**src/rtl/alu_shift_sequencer.sv**
```systemverilog
// Multi-cycle signed-amount shifter, one position per clock.
// Define ALU_SHIFT_FAST_EN to step four positions per clock while count >= 4.
module alu_shift_sequencer #(
  parameter int WIDTH = 16,
  parameter int AMT_W = 5
) (
  input  logic             clk,
  input  logic             rst_n,
  input  logic             start,
  input  logic [WIDTH-1:0] operand,
  input  logic [AMT_W-1:0] amount,
  input  logic             arith,
  output logic             ready,
  output logic             busy,
  output logic             done,
  output logic [WIDTH-1:0] result,
  output logic             carry,
  output logic             zero
);

  typedef enum logic [1:0] {
    IDLE,
    SHIFT,
    FINISH
  } state_t;

  state_t           state;
  logic [WIDTH-1:0] work;
  logic [AMT_W-1:0] cnt;
  logic             goLeft;
  logic             fillArith;
  logic             carryInt;

  logic [AMT_W-1:0] mag;
  logic [WIDTH-1:0] stepWork;
  logic [AMT_W-1:0] stepCnt;
  logic             stepCarry;
  logic             fillBit;
  logic             quad;

  // -16 negates to 5'b10000, which reads as an unsigned 16
  always_comb begin
    mag = amount[AMT_W-1] ? (~amount + 1'b1) : amount;
  end

  always_comb begin
    fillBit   = fillArith & work[WIDTH-1];
    quad      = 1'b0;
`ifdef ALU_SHIFT_FAST_EN
    quad      = (cnt >= AMT_W'(4));
`endif
    stepWork  = work;
    stepCarry = carryInt;
    stepCnt   = cnt;
    if (quad) begin
      stepCnt = cnt - AMT_W'(4);
      if (goLeft) begin
        stepWork  = {work[WIDTH-5:0], 4'b0000};
        stepCarry = work[WIDTH-4];
      end else begin
        stepWork  = {{4{fillBit}}, work[WIDTH-1:4]};
        stepCarry = work[3];
      end
    end else begin
      stepCnt = cnt - AMT_W'(1);
      if (goLeft) begin
        stepWork  = {work[WIDTH-2:0], 1'b0};
        stepCarry = work[WIDTH-1];
      end else begin
        stepWork  = {fillBit, work[WIDTH-1:1]};
        stepCarry = work[0];
      end
    end
  end

  always_ff @(posedge clk or negedge rst_n) begin
    if (!rst_n) begin
      state     <= IDLE;
      work      <= '0;
      cnt       <= '0;
      goLeft    <= 1'b0;
      fillArith <= 1'b0;
      carryInt  <= 1'b0;
      ready     <= 1'b1;
      busy      <= 1'b0;
      done      <= 1'b0;
      result    <= '0;
      carry     <= 1'b0;
      zero      <= 1'b1;
    end else begin
      case (state)
        IDLE: begin
          done <= 1'b0;
          if (start) begin
            work      <= operand;
            goLeft    <= ~amount[AMT_W-1];
            cnt       <= mag;
            fillArith <= arith;
            carryInt  <= 1'b0;
            ready     <= 1'b0;
            busy      <= 1'b1;
            state     <= SHIFT;
          end
        end
        SHIFT: begin
          if (cnt != '0) begin
            work     <= stepWork;
            carryInt <= stepCarry;
            cnt      <= stepCnt;
          end else begin
            result <= work;
            zero   <= (work == '0);
            carry  <= carryInt;
            done   <= 1'b1;
            state  <= FINISH;
          end
        end
        FINISH: begin
          done  <= 1'b0;
          ready <= 1'b1;
          busy  <= 1'b0;
          state <= IDLE;
        end
        default: begin
          state <= IDLE;
          ready <= 1'b1;
          busy  <= 1'b0;
          done  <= 1'b0;
        end
      endcase
    end
  end

endmodule

```
**config.mk**
```make
export PLATFORM = asap7
export DESIGN_NAME = alu_shift_sequencer
export DESIGN_NICKNAME = d
export VERILOG_FILES = /design/src/rtl/alu_shift_sequencer.sv
export SDC_FILE = /design/constraint.sdc
export NUM_CORES = 1
export LEC_CHECK = 0
export ABC_AREA = 1
export BUFFER_PORTS_ARGS = -buffer_cell BUFx2_ASAP7_75t_R
export CAP_MARGIN = 20
export CORE_MARGIN = 1.5
export CORE_UTILIZATION = 54
export CORNER = BC
export DETAILED_ROUTE_END_ITERATION = 10
export GPL_TIMING_DRIVEN = 0
export PLACE_DENSITY = 0.81
export SLEW_MARGIN = 25
export SYNTH_ARGS = -nofsm -noshare
export SYNTH_HDL_FRONTEND = slang
export SYNTH_SLANG_ARGS = --single-unit
```
**constraint.sdc**
```tcl
# times in ps, capacitances in fF
create_clock -name clk -period 195 [get_ports clk]
set_input_delay 9.75 -clock clk [delete_from_list [all_inputs] [get_ports clk]]
set_output_delay 9.75 -clock clk [all_outputs]
set_load 2 [all_outputs]
```
==> run metrics, run 1 <==
fmax=approximately 5300 MHz; placed insts=462; WL final=around 770 um; grt ovf=0; # rows=31; Vias=2944; crit path DAT=217 ps; Logic pwr share=62.7%; clock network power share=6.5%; Chip Width=11.7 um; Yosys top cell by area=DFFASRHQNx1; I/O pin count=46; number of DRC markers in iteration 0=86; outcome=finished, final reports clean; vias per inst=approximately 5.8; final period utilization=just under 100%; sequential share of power=30.8%; die area=137 um^2; clk_skew=4.85 ps; Crit Reg-Reg Startpoint=state[1]; core footprint=72.8 um^2; Crit. Startpoint=state[1]; Critical Path RT=222 ps; Worst Hold Class=in2async; final core occ=70.5%; flop2flop setup slack=5 ps; internal power=0.00126 W; Leak=24.3 nW; pwr dens=46600 nW/um^2; Initial Utilization=56.3%; maximum VDD drop=15900 uV; CTS-repair resized insts=0; Worst-path clk slew=30 ps; Yosys top cell area share=43.5%; CP Max Fanout=10; vias in the first global route=2863; Switch Pwr=0.00113 W; R2R Path End=work[7]; Avg Cell Area, Syn=0.133 um^2; Synth top cells by count=59 x NAND2x1, 50 x INVx1, 47 x DFFASRHQNx1; final hold violation count=0; max_cap viols=0; Clock Tree Root=BUFx2; Most used DFF post-synth=DFFASRHQNx1; flops & latches, synth=47; slew margin rel.=between 40% and 50%; Antenna Cells=0; setup violators final=0; Seq/Total Area, Yosys=43.5%; Num CTS Buffers=5; layout overhead on the synthesized area=25.1%; DPL Wire Length=584 um; drt first pass iters=4; FF+latch area=between 15 and 20 um^2; CTS tree=built; setup TNS=0 ps; Fillers=398; Slew Viols, Final=0; DRC viols=0; ys async rst share=100%; crit path to=work[7]; Clock Latency Late Sink=~41 ps; RSZ-0062 raised after global routing=no; Bufs on Longest Clock Path=2; multi-input logic area=19.3 um^2; Syn Inst Count=a little over 300; Tot GR Track Use=7.18%; non-filler cells, final=504; worst-margin pin slew=163 ps; layout cell share with drive strength beyond 1=30.1%; Synth area leaders=DFFASRHQNx1 43%, OAI21x1 13%, NAND2x1 13%; IO buf count=between 40 and 50; Routed Antenna Nets=0; most numerous cell in the Yosys netlist=NAND2x1; CP Launch Type=flip-flop; Clock Sinks=47; synth warn=1; largest net degree at the start of global routing=48; Crit Path Class=reg2reg; fin nets=467; switching share of total power=47.2%; die height=11.7 um; htree depth=2; CP endpoint kind=flip-flop; overall power=around 0.0024 W; first-pass GRT wire length=1300 um; Post-Syn Area=41.0 um^2; Final min period=190 ps; gpl congestion=0.537; cells on worst reg2reg path=6; Wirelength per Cell=1.53 um; post-synth cell types=23
==> cells in the final DEF, fill, tap and decap left out <==
cell type and n:
BUFx2 85, NAND2x2 3, NOR2x2 1, BUFx6f 4, INVx1 50, AND2x2 4
XOR2x2 2, DFFASRHQNx1 47, OAI21x1 46, AOI211x1 1, NAND2x1 59, OR2x2 1
INVx2 2, NOR2x1 23, NOR3x1 1, AOI21x1 9, BUFx3 12, TIEHIx1 47
OA21x2 17, AND3x1 1, INVx3 2, AO21x1 21, AND4x1 4
==> stage by stage <==
step	instance area, um^2	setup slack (ps)	hold slack (ps)
after floorplan	43.0	15.5	-16.0
after global routing	51.3	1.29	1.77
final	51.3	5.34	0.667
after global placement	48.1	4.62	24.7
after detailed placement	48.1	2.94	24.7
after CTS	50.6	5.00	0.980
==> what timing repair did <==
| action | CTS | global route |
|---|---|---|
| pin swaps | 0 | 1 |
| setup buffers | 2 | 7 |
| hold endpoints to repair | 35 | 1 |
| hold buffers | 25 | 1 |
| endpoints found under the setup margin | 11 | 9 |
==> state kept, by name, summed over array words and instances, names as in the netlist <==
signal	flops
done	1
goLeft	1
work	16
result	16
zero	1
fillArith	1
carryInt	1
state	2
ready	1
cnt	5
carry	1
busy	1
==> area by class of cell <==
| cell class | count | area share [%] |
|---|---|---|
| Clock buffer | 6 | 0.853 |
| Buffer | 15 | 2.79 |
| Clock inverter | 1 | 0.142 |
| Inverter | 53 | 4.63 |
| Tap cell | 62 | 3.52 |
| Sequential cell | 47 | 34.7 |
| Multi-Input combinational cell | 193 | 37.7 |
| Tie cell | 47 | 4.01 |
| Timing Repair Buffer | 80 | 11.6 |
==> logic make-up after synthesis <==
kind of cell,after synthesis,share of synthesized area [%]
other cells,1,0.107
buf+inv,68,9.28
flops,47,43.5
xor+xnor,2,0.782
simple gates,97,21.6
compound gates,94,24.8
==> critical path: stages, from the launching register on <==
cell and delay (ps):
DFFASRHQNx1 55, AND3x1 22, BUFx2 26, AOI21x1 16, BUFx6f 21, BUFx6f 20, OAI21x1 12
==> power groups by stage <==
stage,clock network (W),registers [W],logic (W)
floorplan,0,0.000727,0.00125
global placement,0,0.000748,0.00143
detailed placement,0,0.000750,0.00145
CTS,0.000158,0.000735,0.00148
global route,0.000167,0.000748,0.00157
finish,0.000155,0.000736,0.00150
==> how the worst min path moves through the flow <==
| stage | start | to | slack, ps | cells past startpoint |
|---|---|---|---|---|
| 2_1_floorplan | rst_n | ready | -16 | 0 |
| 3_3_place_gp | arith | fillArith | 25 | 2 |
| 3_5_place_dp | arith | fillArith | 25 | 2 |
| 4_1_cts | arith | fillArith | 1 | 4 |
| 5_1_grt | operand[15] | work[15] | 2 | 5 |
| 6_report | rst_n | result[10] | 0.7 | 2 |
==> per-layer routing <==
metal,GRT usage [%],up-vias,wire [um]
M3,14.9,152,392
M1,-,1180,-
M5,2.08,0,33
M7,0,-,0
M6,0,0,0
M2,15.9,1585,276
M4,2.05,27,69
(Power assumes the default switching activity.)
==> run 2: changes to the inputs <==
--- a/config.mk
+++ b/config.mk
@@ -5,7 +5,6 @@
 export SDC_FILE = /design/constraint.sdc
 export NUM_CORES = 1
 export LEC_CHECK = 0
-export ABC_AREA = 1
 export BUFFER_PORTS_ARGS = -buffer_cell BUFx2_ASAP7_75t_R
 export CAP_MARGIN = 20
 export CORE_MARGIN = 1.5
@@ -13,7 +12,7 @@
 export CORNER = BC
 export DETAILED_ROUTE_END_ITERATION = 10
 export GPL_TIMING_DRIVEN = 0
-export PLACE_DENSITY = 0.81
+export PLACE_DENSITY = 0.82
 export SLEW_MARGIN = 25
 export SYNTH_ARGS = -nofsm -noshare
 export SYNTH_HDL_FRONTEND = slang
==> constraint.sdc (replaced) <==
# times in ps, capacitances in fF
create_clock -name clk -period 175 [get_ports clk]
set_input_delay 8.75 -clock clk [delete_from_list [all_inputs] [get_ports clk]]
set_output_delay 8.75 -clock clk [all_outputs]
set_load 2 [all_outputs]
==> run metrics, run 2 <==
Vias=3059 (was 2944); CP Launch Type=flip-flop (unchanged); Syn Inst Count=295 (was 309); synth warn=1 (unchanged); failing checks=negative hold slack, negative setup slack; Leak=27.7 nW (was 24.3 nW); Clock Sinks=47 (unchanged); gpl congestion=0.528 (was 0.537); most numerous cell in the Yosys netlist=AO21x1 (was NAND2x1); Most used DFF post-synth=DFFASRHQNx1 (unchanged); RSZ-0062 raised after global routing=yes (was no); Routed Antenna Nets=0 (unchanged); Worst Hold Class=in2async (unchanged); cells on worst reg2reg path=5 (was 6); number of DRC markers in iteration 0=110 (was 86); final period utilization=102% (was 97.3%); flops & latches, synth=47 (unchanged); Bufs on Longest Clock Path=2 (unchanged); post-synth cell types=29 (was 23); Crit Reg-Reg Startpoint=cnt[1] (was state[1]); pwr dens=55700 nW/um^2 (was 46600 nW/um^2); hold slack=-1.05 ps (was 0.667 ps); setup TNS=-42.6 ps (was 0 ps); fmax=5600 MHz (was 5270 MHz); R2R Path End=work[12] (was work[7]); CP endpoint kind=flip-flop (unchanged); flop2flop setup slack=-4 ps (was 5 ps); Initial Utilization=55.3% (was 56.3%); placed insts=448 (was 462); max_cap viols=0 (unchanged); die height=11.5 um (was 11.7 um); I/O pin count=46 (unchanged); DPL Wire Length=588 um (was 584 um); layout cell share with drive strength beyond 1=43.3% (was 30.1%); vias in the first global route=2884 (was 2863); Antenna Cells=0 (unchanged); # rows=31 (unchanged); IO buf count=45 (unchanged); Synth area leaders=DFFASRHQNx1 45%, OA21x2 13%, AO21x1 12% (was DFFASRHQNx1 43%, OAI21x1 13%, NAND2x1 13%); Post-Syn Area=39.5 um^2 (was 41.0 um^2); final hold violation count=1 (was 0); largest net degree at the start of global routing=48 (unchanged); worst-margin pin slew=169 ps (was 163 ps); commonest non-fill, non-tap cells in the layout=78 x BUFx2, 53 x AO21x1, 52 x OA21x2, 47 x DFFASRHQNx1, 47 x TIEHIx1 (was 85 x BUFx2, 59 x NAND2x1, 50 x INVx1, 47 x DFFASRHQNx1, 47 x TIEHIx1); Avg Cell Area, Syn=0.134 um^2 (was 0.133 um^2); clk_skew=4.93 ps (was 4.85 ps); non-filler cells, final=492 (was 504); Clock Latency Late Sink=42 ps (was 41 ps); grt ovf=0 (unchanged); WL final=842 um (was 772 um); Critical Path RT=203 ps (was 222 ps); CP Max Fanout=10 (unchanged); Final min period=179 ps (was 190 ps); Crit Path Class=reg2reg (unchanged); slew margin rel.=47.3% (was 49.1%); htree depth=2 (unchanged); fin nets=454 (was 467); top flop regs=result x16, work x16, cnt x5 (unchanged); setup violators final=27 (was 0); Chip Width=11.5 um (was 11.7 um); Wirelength per Cell=1.71 um (was 1.53 um); CTS tree=built (unchanged); most common cell after layout, fill and taps aside=BUFx2 (unchanged); maximum VDD drop=12700 uV (was 15900 uV); DRC viols=0 (unchanged); vias per inst=6.22 (was 5.84); crit path DAT=207 ps (was 217 ps); Num CTS Buffers=5 (unchanged); Clock Tree Root=BUFx2 (unchanged); Slew Viols, Final=0 (unchanged); layout overhead on the synthesized area=30.7% (was 25.1%); Yosys top cell area share=45.1% (was 43.5%); worst setup margin=-3.55 ps (was 5.34 ps); Seq/Total Area, Yosys=45.1% (was 43.5%); die area=133 um^2 (was 137 um^2); core footprint=71.4 um^2 (was 72.8 um^2); drt first pass iters=4 (unchanged); Yosys top cell by area=DFFASRHQNx1 (unchanged); Synth top cells by count=53 x AO21x1, 52 x OA21x2, 47 x DFFASRHQNx1 (was 59 x NAND2x1, 50 x INVx1, 47 x DFFASRHQNx1); outcome=complete, but fails checks (was finished, final reports clean); ys async rst share=100% (unchanged); Worst-path clk slew=32 ps (was 30 ps); first-pass GRT wire length=1330 um (was 1300 um); Tot GR Track Use=7.43% (was 7.18%); Fillers=386 (was 398)
==> run 2: routing by layer <==
layer | track usage, % | vias up | wire [um]
M4 | 1.86 | 32 | 73
M1 | - | 1198 | -
M7 | 0 | - | 0
M6 | 0 | 0 | 0
M2 | 15.9 | 1642 | 296
M5 | 1.95 | 0 | 27
M3 | 16.2 | 187 | 444
==> run 2: area by class of cell <==
class | count | area, um^2 | area share, %
repair inverters | 1 | 0.0583 | 0.113
flip-flops and latches | 47 | 17.8 | 34.5
plain buffers | 18 | 1.91 | 3.70
well taps | 62 | 1.81 | 3.50
multi-input cells | 182 | 18.6 | 36.1
clock inverters | 1 | 0.0875 | 0.170
inverters | 47 | 2.17 | 4.21
tie cells | 47 | 2.06 | 3.98
clock buffers | 7 | 0.671 | 1.30
repair buffers | 80 | 6.37 | 12.3
==> run 2: worst max-delay path by stage <==
| stage | startpoint | depth (start not counted) | endpoint |
|---|---|---|---|
| 5_1_grt | cnt[2] | 7 | result[0] |
| 3_3_place_gp | cnt[0] | 5 | work[14] |
| 4_1_cts | cnt[1] | 5 | cnt[4] |
| 6_report | cnt[1] | 5 | work[12] |
| 3_5_place_dp | state[0] | 8 | result[10] |
| 2_1_floorplan | cnt[3] | 5 | cnt[1] |
==> run 2: through the flow <==
stage / area [um^2] / power (W) / setup WS (ps) / util, % / hold slack, ps
6_report: 51.6 / 0.00287 / -3.55 / 72.3 / -1.05
3_3_place_gp: 46.6 / 0.00244 / -8.18 / 65.2 / 23.6
2_1_floorplan: 41.5 / 0.00220 / 1.37 / - / -17.0
5_1_grt: 51.6 / 0.00297 / -7.40 / 72.3 / -0.00544
3_5_place_dp: 46.6 / 0.00246 / -10.2 / 65.2 / 24.2
4_1_cts: 49.7 / 0.00277 / -3.54 / 69.6 / 0.564
==> run 2: kinds of logic (layout without fill, tap and decap cells) <==
kind of cell | count (synthesis) | in the layout | share of synthesized area (%)
AND/OR/NAND/NOR | 60 | 60 | 14.5
XOR/XNOR | 3 | 3 | 1.22
buffers and inverters | 65 | 154 | 9.12
AO/OA/AOI/OAI | 119 | 119 | 29.9
flip-flops | 47 | 47 | 45.1
other | 1 | 47 | 0.111
==> run 2: critical path: stages (launching register included) <==
cell	delay (ps)
DFFASRHQNx1	54
AND5x2	29
AOI21x1	18
NAND2x1	19
BUFx4f	22
OA21x2	19
==> run 2: power by group <==
part	leakage [nW]	switching (W)	internal, W	total [W]
combinational	21.6	0.000799	0.000945	0.00174
sequential	5.54	0.000191	0.000720	0.000912
clock	0.554	0.000130	0.0000891	0.000219
==> run 2: repair_timing <==
action                                  4_1_cts  5_1_grt
hold buffers                                 14        2
setup buffers                                 9        7
endpoints found under the setup margin       37       37
gates resized for setup                      14       18
gates cloned                                  3        1
pin swaps                                     1        6
hold endpoints to repair                     36        2
==> run 3: changes to the inputs <==
--- a/config.mk
+++ b/config.mk
@@ -5,6 +5,7 @@
 export SDC_FILE = /design/constraint.sdc
 export NUM_CORES = 1
 export LEC_CHECK = 0
+export ABC_AREA = 1
 export BUFFER_PORTS_ARGS = -buffer_cell BUFx2_ASAP7_75t_R
 export CAP_MARGIN = 20
 export CORE_MARGIN = 1.5
@@ -12,7 +13,7 @@
 export CORNER = BC
 export DETAILED_ROUTE_END_ITERATION = 10
 export GPL_TIMING_DRIVEN = 0
-export PLACE_DENSITY = 0.82
+export PLACE_DENSITY = 0.81
 export SLEW_MARGIN = 25
 export SYNTH_ARGS = -nofsm -noshare
 export SYNTH_HDL_FRONTEND = slang
==> run metrics, run 3 (synthesized netlist as in run 1, its figures left out) <==
outcome=complete, but fails checks (unchanged); failing checks=negative hold slack, negative setup slack (unchanged); CP max stage delay=54 ps (about the same); number of DRC markers in iteration 0=40 (was 110); max_cap viols=0 (unchanged); slew margin rel.=48.4% (was 47.3%); vias in the first global route=2969 (was 2884); first-pass GRT wire length=1330 um (about the same); Clock Tree Root=BUFx2 (unchanged); largest net degree at the start of global routing=48 (unchanged); Worst Hold Class=in2async (unchanged); Bufs on Longest Clock Path=2 (unchanged); clk_skew=4.94 ps (was 4.93 ps); most common cell after layout, fill and taps aside=BUFx2 (unchanged); Crit Path Class=reg2reg (unchanged); RSZ-0062 raised after global routing=yes (unchanged); Clock Latency Late Sink=42 ps (about the same); worst setup margin=-1.43 ps (was -3.55 ps); WL final=810 um (was 842 um); Routed Antenna Nets=0 (unchanged); Fillers=381 (was 386); DPL Wire Length=595 um (was 588 um); CP Cell Sequence=NAND2x2 -> NOR2x2 -> NAND2x2 -> INVx2 -> NAND2x2 -> BUFx6f -> NAND2x1 -> OAI21x1 (was AND5x2 -> AOI21x1 -> NAND2x1 -> BUFx4f -> OA21x2); Chip Width=11.7 um (was 11.5 um); Slew Viols, Final=0 (unchanged); Initial Utilization=56.3% (was 55.3%); maximum VDD drop=16600 uV (was 12700 uV); layout overhead on the synthesized area=31.4% (was 30.7%); gpl congestion=0.561 (was 0.528); commonest non-fill, non-tap cells in the layout=84 x BUFx2, 49 x INVx1, 49 x NAND2x1, 47 x DFFASRHQNx1, 47 x TIEHIx1 (was 78 x BUFx2, 53 x AO21x1, 52 x OA21x2, 47 x DFFASRHQNx1, 47 x TIEHIx1); final core occ=74.1% (was 72.3%); CP Max Fanout=6 (was 10); IO buf count=45 (unchanged); overall power=0.00288 W (was 0.00287 W); DRC viols=0 (unchanged); hold slack=-1.89 ps (was -1.05 ps); Antenna Cells=0 (unchanged); final hold violation count=8 (was 1); Num CTS Buffers=5 (unchanged); grt ovf=0 (unchanged); vias per inst=5.91 (was 6.22); CTS tree=built (unchanged); top flop regs=result x16, work x16, cnt x5 (unchanged); CP endpoint kind=flip-flop (unchanged); # rows=31 (unchanged); Vias=3043 (was 3059); Wirelength per Cell=1.57 um (was 1.71 um); Final min period=176 ps (was 179 ps); worst-margin pin slew=165 ps (was 169 ps); slowest CP cell=DFFASRHQNx1 (unchanged); core footprint=72.8 um^2 (was 71.4 um^2); drt first pass iters=2 (was 4); Leak=27.2 nW (was 27.7 nW); Worst-path clk slew=33 ps (was 32 ps); setup violators final=2 (was 27); fmax=5670 MHz (was 5600 MHz); pwr dens=53500 nW/um^2 (was 55700 nW/um^2); Critical path buffers and inverters=2 (was 1); CP Launch Type=flip-flop (unchanged); crit path DAT=205 ps (was 207 ps); die height=11.7 um (was 11.5 um); layout cell share with drive strength beyond 1=34.7% (was 43.3%); final period utilization=101% (was 102%); most used cell, CP=NAND2x2; die area=137 um^2 (was 133 um^2); non-filler cells, final=515 (was 492); placed insts=462 (was 448); htree depth=2 (unchanged); Critical Path RT=203 ps (about the same); Crit path max-delay family=simple AND/OR/NAND/NOR gates (was flip-flops); I/O pin count=46 (unchanged); fin nets=477 (was 454); Tot GR Track Use=7.37% (was 7.43%); Clock Sinks=47 (unchanged)
## run 3: changes by cell type in the layout (fill, tap and decap cells not counted), moves of 4 or more
cell     change
BUFx2        +6
AND3x1       -4
INVx1        +5
AO21x1      -32
NAND2x1     +38
OA21x2      -35
OAI21x1     +46
OA211x2      -5
AOI21x1      +5
## run 3: per-stage QoR
| stage | setup slack, ps | area [um^2] | setup TNS (ps) | hold WS (ps) |
|---|---|---|---|---|
| global placement | -14.0 | 48.1 | -228 | 23.6 |
| CTS | 0.943 | 51.7 | 0 | 0.0657 |
| detailed placement | -14.9 | 48.1 | -242 | 23.9 |
| global route | -4.55 | 53.9 | -65.7 | 0.357 |
| finish | -1.43 | 53.9 | -2.55 | -1.89 |
| floorplan | -2.85 | 43.0 | -32.8 | -17.0 |
## run 3: path summary, 6_finish.rpt
kind	startpoint	to	slack (ps)	depth (start not counted)
setup / recovery	cnt[1]	result[14]	-1	8
max in group asynchronous	rst_n	ready	103	2
setup reg to reg	cnt[1]	result[14]	-1	8
min in group clk	amount[2]	cnt[3]	0.9	5
hold / removal	rst_n	result[10]	-2	2
hold reg to reg	work[1]	result[1]	40	1
## run 3: area by class of cell
type / count / area (um^2) / area share (%)
clock buffer: 7 / 0.612 / 1.14
clock inverter: 1 / 0.102 / 0.189
inverter: 53 / 2.39 / 4.44
timing repair buffer: 90 / 7.30 / 13.6
sequential: 47 / 17.8 / 33.1
tap: 62 / 1.81 / 3.35
buffer: 15 / 1.76 / 3.27
multi-input combinational: 193 / 20.0 / 37.2
tie: 47 / 2.06 / 3.81
## run 3: repair_timing
item / in CTS / in global routing
setup buffers: 9 / 5
hold buffers: 26 / 4
pin swaps: 2 / 5
gates cloned: 0 / 1
setup endpoints to repair: 38 / 38
endpoints found under the hold margin: 57 / 4
resized for setup: 4 / 27
## run 3: metal layers
layer	vias up	wire length (um)	global-route usage [%]
M6	0	0	0
M5	0	30	1.93
M3	185	420	15.6
M7	-	0	0
M2	1631	281	15.9
M4	26	77	2.22
M1	1201	-	-
## run 3: worst reg2reg max path, stage delays in order, from the launching register on
cell and delay, ps:
DFFASRHQNx1 54, NAND2x2 17, NOR2x2 13, NAND2x2 12, INVx2 9, NAND2x2 19, BUFx6f 22, NAND2x1 10
OAI21x1 7
## run 3: where the power goes
| group | internal, W | switching, W | total (W) |
|---|---|---|---|
| Clock | 0.0000773 | 0.000134 | 0.000211 |
| Sequential | 0.000653 | 0.000168 | 0.000821 |
| Combinational | 0.000823 | 0.00103 | 0.00185 |
